## src/rtl/mod_banderas_reg_if.sv

```systemverilog
// Result/flag bus between the ALU result mux (master) and the registered flag unit (slave).
// Handshake: in_valid qualifies every input for one edge (no backpressure); out_valid pulses one cycle per accepted result.
interface mod_banderas_reg_if #(
  parameter int WIDTH  = 6,
  parameter int ZCNT_W = 4
);
  logic              in_valid;
  logic [WIDTH-1:0]  resultado;
  logic              a_msb;
  logic              b_msb;
  logic              carry_out;
  logic              es_resta;
  logic              clr_sticky;
  logic              out_valid;
  logic              zf;
  logic              sf;
  logic              cf;
  logic              of;
  logic              pf;
  logic [3:0]        sticky;
  logic [ZCNT_W-1:0] zero_run;
  logic              zero_run_sat;

  modport master (
    output in_valid, resultado, a_msb, b_msb, carry_out, es_resta, clr_sticky,
    input  out_valid, zf, sf, cf, of, pf, sticky, zero_run, zero_run_sat
  );

  modport slave (
    input  in_valid, resultado, a_msb, b_msb, carry_out, es_resta, clr_sticky,
    output out_valid, zf, sf, cf, of, pf, sticky, zero_run, zero_run_sat
  );
endinterface

```

## src/rtl/mod_banderas_reg.sv

```systemverilog
// Registered ALU status flags (ZF/SF/CF/OF/PF), sticky accumulators and saturating zero-run counter.
// Optional even-parity flag enabled by defining BANDERA_PF_EN; otherwise pf is tied to 0.
module mod_banderas_reg #(
  parameter int WIDTH  = 6,
  parameter int ZCNT_W = 4
) (
  input  logic               clk,
  input  logic               rst_n,
  mod_banderas_reg_if.slave  bus
);
  localparam logic [ZCNT_W-1:0] ZMAX = '1;

  logic              n_zf, n_sf, n_cf, n_of, b_eff;
  logic [3:0]        sticky_base;
  logic [ZCNT_W-1:0] zr_next;

  logic              out_valid_q;
  logic              zf_q, sf_q, cf_q, of_q;
  logic [3:0]        sticky_q;
  logic [ZCNT_W-1:0] zero_run_q;
  logic              sat_q;

  always_comb begin
    n_zf  = (bus.resultado == '0);
    n_sf  = bus.resultado[WIDTH-1];
    // subtract feeds inverted B into the adder, so carry inverts into borrow
    n_cf  = bus.carry_out ^ bus.es_resta;
    b_eff = bus.b_msb ^ bus.es_resta;
    n_of  = (bus.a_msb == b_eff) && (n_sf != bus.a_msb);
    sticky_base = bus.clr_sticky ? 4'b0000 : sticky_q;
    zr_next = '0;
    if (n_zf) begin
      zr_next = (zero_run_q == ZMAX) ? ZMAX : zero_run_q + 1'b1;
    end
  end

  always_ff @(posedge clk) begin
    if (!rst_n) begin
      out_valid_q <= 1'b0;
      zf_q        <= 1'b0;
      sf_q        <= 1'b0;
      cf_q        <= 1'b0;
      of_q        <= 1'b0;
      sticky_q    <= 4'b0000;
      zero_run_q  <= '0;
      sat_q       <= 1'b0;
    end else begin
      out_valid_q <= bus.in_valid;
      if (bus.in_valid) begin
        zf_q       <= n_zf;
        sf_q       <= n_sf;
        cf_q       <= n_cf;
        of_q       <= n_of;
        sticky_q   <= sticky_base | {n_of, n_cf, n_sf, n_zf};
        zero_run_q <= zr_next;
        sat_q      <= (zr_next == ZMAX);
      end else begin
        sticky_q   <= sticky_base;
      end
    end
  end

`ifdef BANDERA_PF_EN
  logic pf_q;

  always_ff @(posedge clk) begin
    if (!rst_n) begin
      pf_q <= 1'b0;
    end else if (bus.in_valid) begin
      pf_q <= ~(^bus.resultado);
    end
  end

  assign bus.pf = pf_q;
`else
  assign bus.pf = 1'b0;
`endif

  assign bus.out_valid    = out_valid_q;
  assign bus.zf           = zf_q;
  assign bus.sf           = sf_q;
  assign bus.cf           = cf_q;
  assign bus.of           = of_q;
  assign bus.sticky       = sticky_q;
  assign bus.zero_run     = zero_run_q;
  assign bus.zero_run_sat = sat_q;
endmodule
```

## src/flat_wrapper.sv

```systemverilog
// flat-port wrapper written by rule: the top's interface ports become plain ports
module mod_banderas_reg_flat 
#(
  parameter int WIDTH  = 6,
  parameter int ZCNT_W = 4
)
  (clk, rst_n, bus_in_valid, bus_resultado, bus_a_msb, bus_b_msb, bus_carry_out, bus_es_resta, bus_clr_sticky, bus_out_valid, bus_zf, bus_sf, bus_cf, bus_of, bus_pf, bus_sticky, bus_zero_run, bus_zero_run_sat);
  mod_banderas_reg_if #(.WIDTH(WIDTH), .ZCNT_W(ZCNT_W)) bus_i ();
  input  logic clk;
  input  logic rst_n;
  input wire logic [$bits(bus_i.in_valid)-1:0] bus_in_valid;
  input wire logic [$bits(bus_i.resultado)-1:0] bus_resultado;
  input wire logic [$bits(bus_i.a_msb)-1:0] bus_a_msb;
  input wire logic [$bits(bus_i.b_msb)-1:0] bus_b_msb;
  input wire logic [$bits(bus_i.carry_out)-1:0] bus_carry_out;
  input wire logic [$bits(bus_i.es_resta)-1:0] bus_es_resta;
  input wire logic [$bits(bus_i.clr_sticky)-1:0] bus_clr_sticky;
  output wire logic [$bits(bus_i.out_valid)-1:0] bus_out_valid;
  output wire logic [$bits(bus_i.zf)-1:0] bus_zf;
  output wire logic [$bits(bus_i.sf)-1:0] bus_sf;
  output wire logic [$bits(bus_i.cf)-1:0] bus_cf;
  output wire logic [$bits(bus_i.of)-1:0] bus_of;
  output wire logic [$bits(bus_i.pf)-1:0] bus_pf;
  output wire logic [$bits(bus_i.sticky)-1:0] bus_sticky;
  output wire logic [$bits(bus_i.zero_run)-1:0] bus_zero_run;
  output wire logic [$bits(bus_i.zero_run_sat)-1:0] bus_zero_run_sat;
  assign bus_i.in_valid = bus_in_valid;
  assign bus_i.resultado = bus_resultado;
  assign bus_i.a_msb = bus_a_msb;
  assign bus_i.b_msb = bus_b_msb;
  assign bus_i.carry_out = bus_carry_out;
  assign bus_i.es_resta = bus_es_resta;
  assign bus_i.clr_sticky = bus_clr_sticky;
  assign bus_out_valid = bus_i.out_valid;
  assign bus_zf = bus_i.zf;
  assign bus_sf = bus_i.sf;
  assign bus_cf = bus_i.cf;
  assign bus_of = bus_i.of;
  assign bus_pf = bus_i.pf;
  assign bus_sticky = bus_i.sticky;
  assign bus_zero_run = bus_i.zero_run;
  assign bus_zero_run_sat = bus_i.zero_run_sat;
  mod_banderas_reg #(.WIDTH(WIDTH), .ZCNT_W(ZCNT_W)) u_core (.clk(clk), .rst_n(rst_n), .bus(bus_i));
endmodule
```

## config.mk

```make
export PLATFORM = asap7
export DESIGN_NAME = mod_banderas_reg_flat
export DESIGN_NICKNAME = d
export VERILOG_FILES = /design/src/rtl/mod_banderas_reg_if.sv /design/src/rtl/mod_banderas_reg.sv /design/src/flat_wrapper.sv
export SDC_FILE = /design/constraint.sdc
export NUM_CORES = 1
export LEC_CHECK = 0
export BUFFER_PORTS_ARGS = -buffer_cell BUFx2_ASAP7_75t_R
export CORE_MARGIN = 1
export CORE_UTILIZATION = 29
export CORNER = BC
export CTS_CLUSTER_DIAMETER = 30
export DETAILED_ROUTE_END_ITERATION = 10
export GPL_ROUTABILITY_DRIVEN = 0
export PLACE_DENSITY = 0.6
export SYNTH_ARGS = -nofsm -noshare
export SYNTH_HDL_FRONTEND = slang
export SYNTH_SLANG_ARGS = --single-unit
```

## constraint.sdc

```tcl
# times in ps, capacitances in fF
create_clock -name clk -period 140 [get_ports clk]
set_input_delay 7 -clock clk [delete_from_list [all_inputs] [get_ports clk]]
set_output_delay 7 -clock clk [all_outputs]
set_load 0.5 [all_outputs]
```

==> results.py, run 1 <==
metrics = {
    "cts": {
        "clk_pin_slew_ps": 17,
        "cts_setup_buffers": 0,
        "cts_tree": "done",
        "cts_resized": 0,
        "worstSkewPairLatency_ps": 30,
        "cts_buffer_depth": 2,
        "clockRootBuffer": "BUFx2",
        "cts_sinks": 14,
        "cts-hold-fix-buffers": 1,
        "htree_num_levels": 1,
        "numCtsBuffers": 3,
    },
    "finish": {
        "drive_gt1_frac": 0.4722,
        "fillerInstances": 186,
        "nNetsFinal": 124,
        "areaGrowthSynthToFinish_pct": 33.99,
        "multi_input_area_sq_um": 4.564,
        "regArea_sq_um": 4.082,
        "fin_cells": 150,
        "diodes": 0,
    },
    "power_and_ir_drop": {
        "power.leakage_nw": 7.599,
        "peakVddDrop_uv": 7515,
        "power.density_nw_per_um2": 21270,
    },
    "sta": {
        "max_clock_freq_ghz": 8.096,
        "whs_ps": 1.172,
        "drv_slew": 0,
        "skew_ps": 0.2240,
        "setup_viol": 0,
        "finalCriticalPeriod_ps": 123.5,
        "hold_viol": 0,
        "tns_ps": 0,
        "tightest_slew_ps": 39.35,
        "rsz0062_at_grt": "false",
        "min_period_over_period": 0.8823,
        "slew_headroom": 0.8770,
    },
    "synth": {
        "synthMostInstantiatedCell": "INVx1",
        "yosys.area.top_type": "DFFHQNx1",
        "syn-num-nets": 94,
        "synthTopCellsByCount": "INVx1 (16), DFFHQNx1 (14), OA21x2 (11)",
        "synth_async_sr_flop_share": 0,
        "ys_top_cells_by_area": "DFFHQNx1 (42%), OA21x2 (12%), NOR2x1 (8.2%), INVx1 (7.3%), AND3x1 (5.5%)",
        "ys_types": 16,
        "syn_area_sq_um": 9.608,
        "ys_ff_latch": 14,
        "synth_warnings": 1,
        "avgSynthCellArea_sq_um": 0.1201,
        "seq_area_frac_synth": 0.4249,
        "synth_ff_type": "DFFHQNx1",
        "synthCells": 80,
        "synth_top_area_frac": 0.4249,
    },
    "place": {
        "port_buffers": 27,
        "dp_hpwl_um": 144.3,
        "post-place-cells": 146,
    },
    "grt": {
        "track_usage": 0.04231,
        "gr-total-overflow": 0,
        "grt_max_degree": 15,
        "grt_pass1_wl_um": 313,
        "grt_pass1_vias": 764,
    },
    "worst_setup_path": {
        "crit_type": "flop to flop",
        "crit_top_cell": "AND3x1",
        "cp-startpoint": "u_core.bus.zero_run[2]",
        "endpoint_kind": "flop",
        "cp-start-kind": "flop",
        "critPathMaxStageDelay_ps": 44,
        "path_depth": 4,
        "timing.critical_path.buf_inv": 1,
        "rrSetupSlack_ps": 16,
        "cp_slowest_cell": "DFFHQNx1",
        "crit_chain": "INVx1 > AND3x1 > AND3x1 > OA21x2",
        "worstPathArrival_ps": 148,
        "reg2reg_to": "u_core.bus.zero_run_sat",
        "crit-reg2reg-launch": "u_core.bus.zero_run[2]",
        "reg2reg_depth": 4,
        "critPathCapture": "u_core.bus.zero_run_sat",
        "cp_top_family": "flip-flops",
        "crit_fanout": 4,
        "cp_data_required_time_ps": 165,
    },
    "routing": {
        "m4_length_um": 20,
        "wl_m2_um": 65,
        "wl_per_cell_um": 1.187,
        "drt.antenna.violating_nets": 0,
        "viasPerCell": 4.660,
        "drc_errors": 0,
        "num_vias": 699,
        "totalWireLength_um": 178,
        "m3_length_um": 75,
        "drtIter0Drc": 11,
        "first_pass_iters": 2,
    },
    "floorplanning": {
        "die_area_sq_um": 60.16,
        "die_w_um": 7.756,
        "core_area_sq_um": 32.46,
        "start_util": 0.2960,
        "num_rows": 21,
        "die_h_um": 7.756,
        "io_pins": 29,
    },
    "worst_hold_path": {
        "min_path_type": "input pin to flop",
    },
    "status": {
        "status": "finished, final reports clean",
    },
    "flow_run": {
        "drv_cap": 0,
    },
}
[worst register-to-register path, stage by stage (launching register included)]
cell	delay, ps
DFFHQNx1	44
INVx1	17
AND3x1	23
AND3x1	18
OA21x2	15
[final cells by class]
cell class / instances / share of cell area
clock buffer: 3 / 0.01699
inverter: 16 / 0.05436
multi-input combinational: 46 / 0.3545
sequential: 14 / 0.3171
tap: 42 / 0.09513
tie: 1 / 0.003398
timing repair buffer: 28 / 0.1586
[worst min-delay path by stage]
stage | startpoint | end | cells past startpoint
2_1_floorplan | rst_n | u_core.bus.out_valid | 1
3_3_place_gp | bus_clr_sticky | u_core.bus.sticky[3] | 3
3_5_place_dp | bus_clr_sticky | u_core.bus.sticky[3] | 3
4_1_cts | rst_n | u_core.bus.sticky[0] | 2
5_1_grt | rst_n | u_core.bus.zero_run[1] | 2
6_report | rst_n | u_core.bus.zero_run[2] | 2
[sequential cells by signal, indices dropped and copies added, names as in the netlist]
name                     flops
u_core.bus.sf                1
u_core.bus.cf                1
u_core.bus.zero_run_sat      1
u_core.bus.of                1
u_core.bus.out_valid         1
u_core.bus.sticky            4
u_core.bus.zero_run          4
u_core.bus.zf                1
[kinds of logic after synthesis]
logic type                synth area share
AOI/OAI and AO/OA                   0.1836
xor gates and xnor gates           0.03338
buffers and inverters              0.09560
DFF                                 0.4249
other                             0.004552
and+or+nand+nor                     0.2580
[layout by cell type, fill, tap and decap left out]
cell type  Yosys  final
OA21x2        11     11
XNOR2x2        1      1
OR4x1          2      2
NOR2x1         9      9
OR2x2          1      1
NOR3x1         2      2
TIELOx1        1      1
BUFx2          3     31
OAI21x1        1      1
AO21x1         6      6
AND2x2         4      4
AND3x2         2      2
XOR2x2         1      1
AND3x1         6      6
INVx1         16     16
DFFHQNx1      14     14
[report_power, final]
part | leakage, nW | internal (mW) | switching [mW]
clock network | 0.130 | 0.0291 | 0.0457
logic | 5.18 | 0.0227 | 0.0179
registers | 2.29 | 0.156 | 0.00278
total | 7.60 | 0.207 | 0.0664
[metrics by stage]
step	setup slack, ps	instance area (sq um)	utilization	power, mW
floorplan	17.74	9.608	-	0.1875
global placement	14.74	12.58	0.3877	0.2041
detailed placement	12.86	12.58	0.3877	0.2041
CTS	17.55	12.87	0.3967	0.2764
global route	12.06	12.87	0.3967	0.2827
finish	16.48	12.87	0.3967	0.2738
[metal layers]
metal	track usage	part of all wire	up-vias
M2	0.07858	0.37	327
M6	0	0	0
M7	0	0	-
M3	0.07755	0.42	49
M1	-	-	307
M5	0.03343	0.084	0
M4	0.02171	0.11	16
(Power assumes the default switching activity.)
==> run 2, diff against run 1 <==
Settings changed: CELL_PAD_IN_SITES_DETAIL_PLACEMENT set to 0, CELL_PAD_IN_SITES_GLOBAL_PLACEMENT set to 1, PLACE_DENSITY 0.6 to 0.73, RECOVER_POWER set to 25.
==> results.py, run 2 (synthesized netlist as in run 1, its figures left out) <==
metrics = {
    "sta": {
        "slew_headroom": 0.8779,
        "finalCriticalPeriod_ps": 122.8,
        "rsz0062_at_grt": "false",
        "whs_ps": 0.4520,
        "setup_viol": 0,
        "tns_ps": 0,
        "max_clock_freq_ghz": 8.145,
        "drv_slew": 0,
        "tightest_slew_ps": 39.06,
        "hold_viol": 0,
        "min_period_over_period": 0.8770,
        "fin_ws_ps": 17.23,
        "skew_ps": 0.1676,
    },
    "routing": {
        "drtIter0Drc": 12,
        "first_pass_iters": 2,
        "drc_errors": 0,
        "drt.antenna.violating_nets": 0,
        "num_vias": 707,
        "viasPerCell": 4.682,
        "wl_per_cell_um": 1.126,
        "totalWireLength_um": 170,
    },
    "grt": {
        "grt_max_degree": 15,
        "grt_pass1_vias": 747,
        "gr-total-overflow": 0,
        "track_usage": 0.03801,
        "grt_pass1_wl_um": 282,
    },
    "cts": {
        "cts_buffer_depth": 2,
        "cts_sinks": 14,
        "worstSkewPairLatency_ps": 31,
        "cts_setup_buffers": 0,
        "numCtsBuffers": 3,
        "clockRootBuffer": "BUFx2",
        "cts_tree": "done",
        "clk_pin_slew_ps": 18,
        "htree_num_levels": 1,
    },
    "finish": {
        "diodes": 0,
        "fillerInstances": 181,
        "fin_cells": 151,
        "drive_gt1_frac": 0.4771,
        "final_common_cell": "BUFx2",
        "areaGrowthSynthToFinish_pct": 35.21,
        "nNetsFinal": 124,
        "layout_common_cells": "BUFx2 (31), INVx1 (16), DFFHQNx1 (14)",
    },
    "worst_setup_path": {
        "critPathCapture": "u_core.bus.zero_run_sat",
        "crit_type": "flop to flop",
        "reg2reg_depth": 4,
        "worstPathArrival_ps": 148,
        "cp-startpoint": "u_core.bus.zero_run[3]",
        "rrSetupSlack_ps": 17,
        "cp_data_required_time_ps": 165,
        "crit_fanout": 4,
        "endpoint_kind": "flop",
        "reg2reg_to": "u_core.bus.zero_run_sat",
        "crit-reg2reg-launch": "u_core.bus.zero_run[3]",
        "cp-start-kind": "flop",
    },
    "floorplanning": {
        "die_area_sq_um": 60.16,
        "die_h_um": 7.756,
        "core_area_sq_um": 32.46,
        "io_pins": 29,
        "num_rows": 21,
        "start_util": 0.2960,
        "die_w_um": 7.756,
    },
    "place": {
        "port_buffers": 27,
        "post-place-cells": 146,
        "dp_hpwl_um": 142.7,
        "dp_slack_ps": 13.87,
    },
    "power_and_ir_drop": {
        "peakVddDrop_uv": 9014,
        "power.share.sequential": 0.538,
        "power.leakage_nw": 7.686,
        "clock_power_share": 0.324,
        "pwr-share-comb": 0.138,
        "p_int_uw": 224.2,
        "power.density_nw_per_um2": 22640,
        "net-switching-power_uw": 69.91,
        "sw_frac_of_total": 0.2377,
    },
    "status": {
        "status": "finished, final reports clean",
    },
    "worst_hold_path": {
        "min_path_type": "input pin to flop",
        "whs_path_depth": 2,
    },
    "flow_run": {
        "drv_cap": 0,
    },
}
[run 2: cell count changes in the layout (fill, tap and decap cells not counted), sizes merged]
cell	before	now
BUF	31	32
[run 2: worst min path at each step]
stage | startpoint | endpoint | slack (ps)
4_1_cts | rst_n | u_core.bus.zero_run[1] | 0.2
6_report | rst_n | u_core.bus.zero_run[2] | 0.5
5_1_grt | rst_n | u_core.bus.zero_run[1] | 0.4
3_5_place_dp | bus_clr_sticky | u_core.bus.sticky[3] | 33
2_1_floorplan | rst_n | u_core.bus.out_valid | 11
3_3_place_gp | bus_clr_sticky | u_core.bus.sticky[3] | 33
[run 2: layout make-up]
type	instances	area [sq um]	area share
clock buffers	4	0.3353	0.02581
repair buffers	28	2.041	0.1571
inverters	16	0.6998	0.05387
well taps	42	1.225	0.09428
tie cells	1	0.04374	0.003367
multi-input cells	46	4.564	0.3513
flip-flops and latches	14	4.082	0.3143
[run 2: power by group through the flow]
stage | Clock (mW) | Combinational [mW] | Sequential, mW
after CTS | 0.0975 | 0.0411 | 0.158
after detailed placement | 0 | 0.0404 | 0.164
after floorplan | 0 | 0.0239 | 0.164
after global routing | 0.102 | 0.0427 | 0.158
final | 0.0953 | 0.0406 | 0.158
after global placement | 0 | 0.0403 | 0.164
[run 2: critical path, stage by stage (launching register included)]
cell	delay (ps)
DFFHQNx1	44
INVx1	17
AND3x1	23
AND3x1	18
OA21x2	15
[run 2: timing repair]
item                      CTS  global route
hold buffers                1             0
hold endpoints to repair    4             0
resized for setup           0             0
[run 2: per-stage QoR]
step	power [mW]	util	area [sq um]
5_1_grt	0.3032	0.4003	12.99
3_3_place_gp	0.2041	0.3877	12.58
6_report	0.2941	0.4003	12.99
3_5_place_dp	0.2043	0.3877	12.58
2_1_floorplan	0.1875	-	9.608
4_1_cts	0.2967	0.4003	12.99
[run 2: layer usage]
layer	GRT usage	routed length (um)	vias up
M7	0	0	-
M6	0	0	0
M5	0.03125	12	0
M4	0.02101	22	15
M3	0.06616	71	48
M2	0.07229	63	336
M1	-	-	308
==> run 3, diff against run 2 <==
Settings changed: CTS_BUF_LIST set to BUFx8_ASAP7_75t_R.
==> results.py, run 3 (synthesized netlist as in run 1, its figures left out) <==
metrics = {
    "floorplanning": {
        "num_rows": 21,
        "die_w_um": 7.756,
        "core_area_sq_um": 32.46,
        "die_h_um": 7.756,
        "io_pins": 29,
        "start_util": 0.2960,
        "die_area_sq_um": 60.16,
    },
    "routing": {
        "viasPerCell": 4.695,
        "drc_errors": 0,
        "num_vias": 709,
        "drtIter0Drc": 7,
        "drt.antenna.violating_nets": 0,
        "wl_per_cell_um": 1.126,
        "first_pass_iters": 3,
        "totalWireLength_um": 170,
    },
    "finish": {
        "fin_cells": 151,
        "nNetsFinal": 124,
        "layout_common_cells": "BUFx2 (28), INVx1 (16), DFFHQNx1 (14)",
        "areaGrowthSynthToFinish_pct": 39.00,
        "final_common_cell": "BUFx2",
        "drive_gt1_frac": 0.4771,
        "diodes": 0,
        "fillerInstances": 179,
    },
    "grt": {
        "grt_pass1_wl_um": 282,
        "grt_pass1_vias": 752,
        "track_usage": 0.03825,
        "gr-total-overflow": 0,
        "grt_max_degree": 15,
    },
    "sta": {
        "max_clock_freq_ghz": 8.213,
        "min_period_over_period": 0.8697,
        "rsz0062_at_grt": "false",
        "drv_slew": 0,
        "slew_headroom": 0.8784,
        "finalCriticalPeriod_ps": 121.8,
        "skew_ps": 0.2305,
        "tightest_slew_ps": 38.90,
        "setup_viol": 0,
        "hold_viol": 0,
        "tns_ps": 0,
    },
    "worst_setup_path": {
        "cp_data_required_time_ps": 165,
        "reg2reg_depth": 4,
        "cp-start-kind": "flop",
        "endpoint_kind": "flop",
        "worstPathArrival_ps": 147,
        "crit_type": "flop to flop",
        "crit_fanout": 4,
    },
    "power_and_ir_drop": {
        "p_int_uw": 308.5,
        "power.share.sequential": 0.420,
        "sw_frac_of_total": 0.1898,
        "pwr-share-comb": 0.107,
        "peakVddDrop_uv": 11800,
        "net-switching-power_uw": 72.24,
        "power.density_nw_per_um2": 28510,
        "clock_power_share": 0.473,
        "power.leakage_nw": 8.078,
    },
    "cts": {
        "cts_tree": "done",
        "cts_setup_buffers": 0,
        "cts_buffer_depth": 2,
        "htree_num_levels": 1,
        "cts_resized": 0,
        "cts_sinks": 14,
        "worstSkewPairLatency_ps": 32,
        "cts-hold-fix-buffers": 1,
        "clockRootBuffer": "BUFx8",
        "numCtsBuffers": 3,
        "clk_pin_slew_ps": 9,
    },
    "worst_hold_path": {
        "min_path_type": "input pin to flop",
        "whs_path_depth": 2,
    },
    "place": {
        "dp_hpwl_um": 142.7,
        "post-place-cells": 146,
        "port_buffers": 27,
    },
    "flow_run": {
        "drv_cap": 0,
    },
    "status": {
        "status": "finished, final reports clean",
    },
}
-- run 3: changes by cell type in the layout (fill, tap and decap cells not counted) --
cell / delta
BUFx4f: -1
BUFx8: +4
BUFx2: -3
-- run 3: metrics by stage --
step,area (sq um),utilization,power [mW],worst slack [ps],hold slack (ps)
after floorplan,9.608,-,0.1875,17.74,10.87
after global placement,12.58,0.3877,0.2041,14.55,32.64
after detailed placement,12.58,0.3877,0.2043,13.87,32.90
after CTS,13.36,0.4115,0.3833,19.05,0.9436
after global routing,13.36,0.4115,0.3906,15.80,2.011
final,13.36,0.4115,0.3807,18.24,1.138
-- run 3: critical path: stages (launching register included) --
cell	delay [ps]
DFFHQNx1	41
INVx1	17
AND3x1	23
AND3x1	18
OA21x2	15
-- run 3: routing by layer --
layer  routed length [um]  track usage  up-vias
M5                     14      0.03125        0
M6                      0            0        0
M1                      -            -      308
M2                     63      0.07039      341
M7                      0            0        -
M4                     24      0.02451       16
M3                     68      0.06616       44
-- run 3: cell type report --
class | count | area, sq um | share of cell area
tie cells | 1 | 0.04374 | 0.003275
repair buffers | 28 | 2.041 | 0.1528
inverters | 16 | 0.6998 | 0.05240
flip-flops and latches | 14 | 4.082 | 0.3057
multi-input cells | 46 | 4.564 | 0.3417
clock buffers | 4 | 0.6998 | 0.05240
well taps | 42 | 1.225 | 0.09170
-- run 3: worst paths after layout --
check,slack (ps),start,to
setup / recovery,18,u_core.bus.zero_run[3],u_core.bus.zero_run_sat
setup reg to reg,18,u_core.bus.zero_run[3],u_core.bus.zero_run_sat
hold / removal,1,rst_n,u_core.bus.zero_run[2]
hold reg to reg,49,u_core.bus.sf,u_core.bus.sf
-- run 3: power by group through the flow --
stage | Clock [mW] | Combinational [mW] | Sequential [mW]
finish | 0.180 | 0.0406 | 0.160
floorplan | 0 | 0.0239 | 0.164
detailed placement | 0 | 0.0404 | 0.164
global route | 0.188 | 0.0427 | 0.160
CTS | 0.182 | 0.0411 | 0.160
global placement | 0 | 0.0403 | 0.164
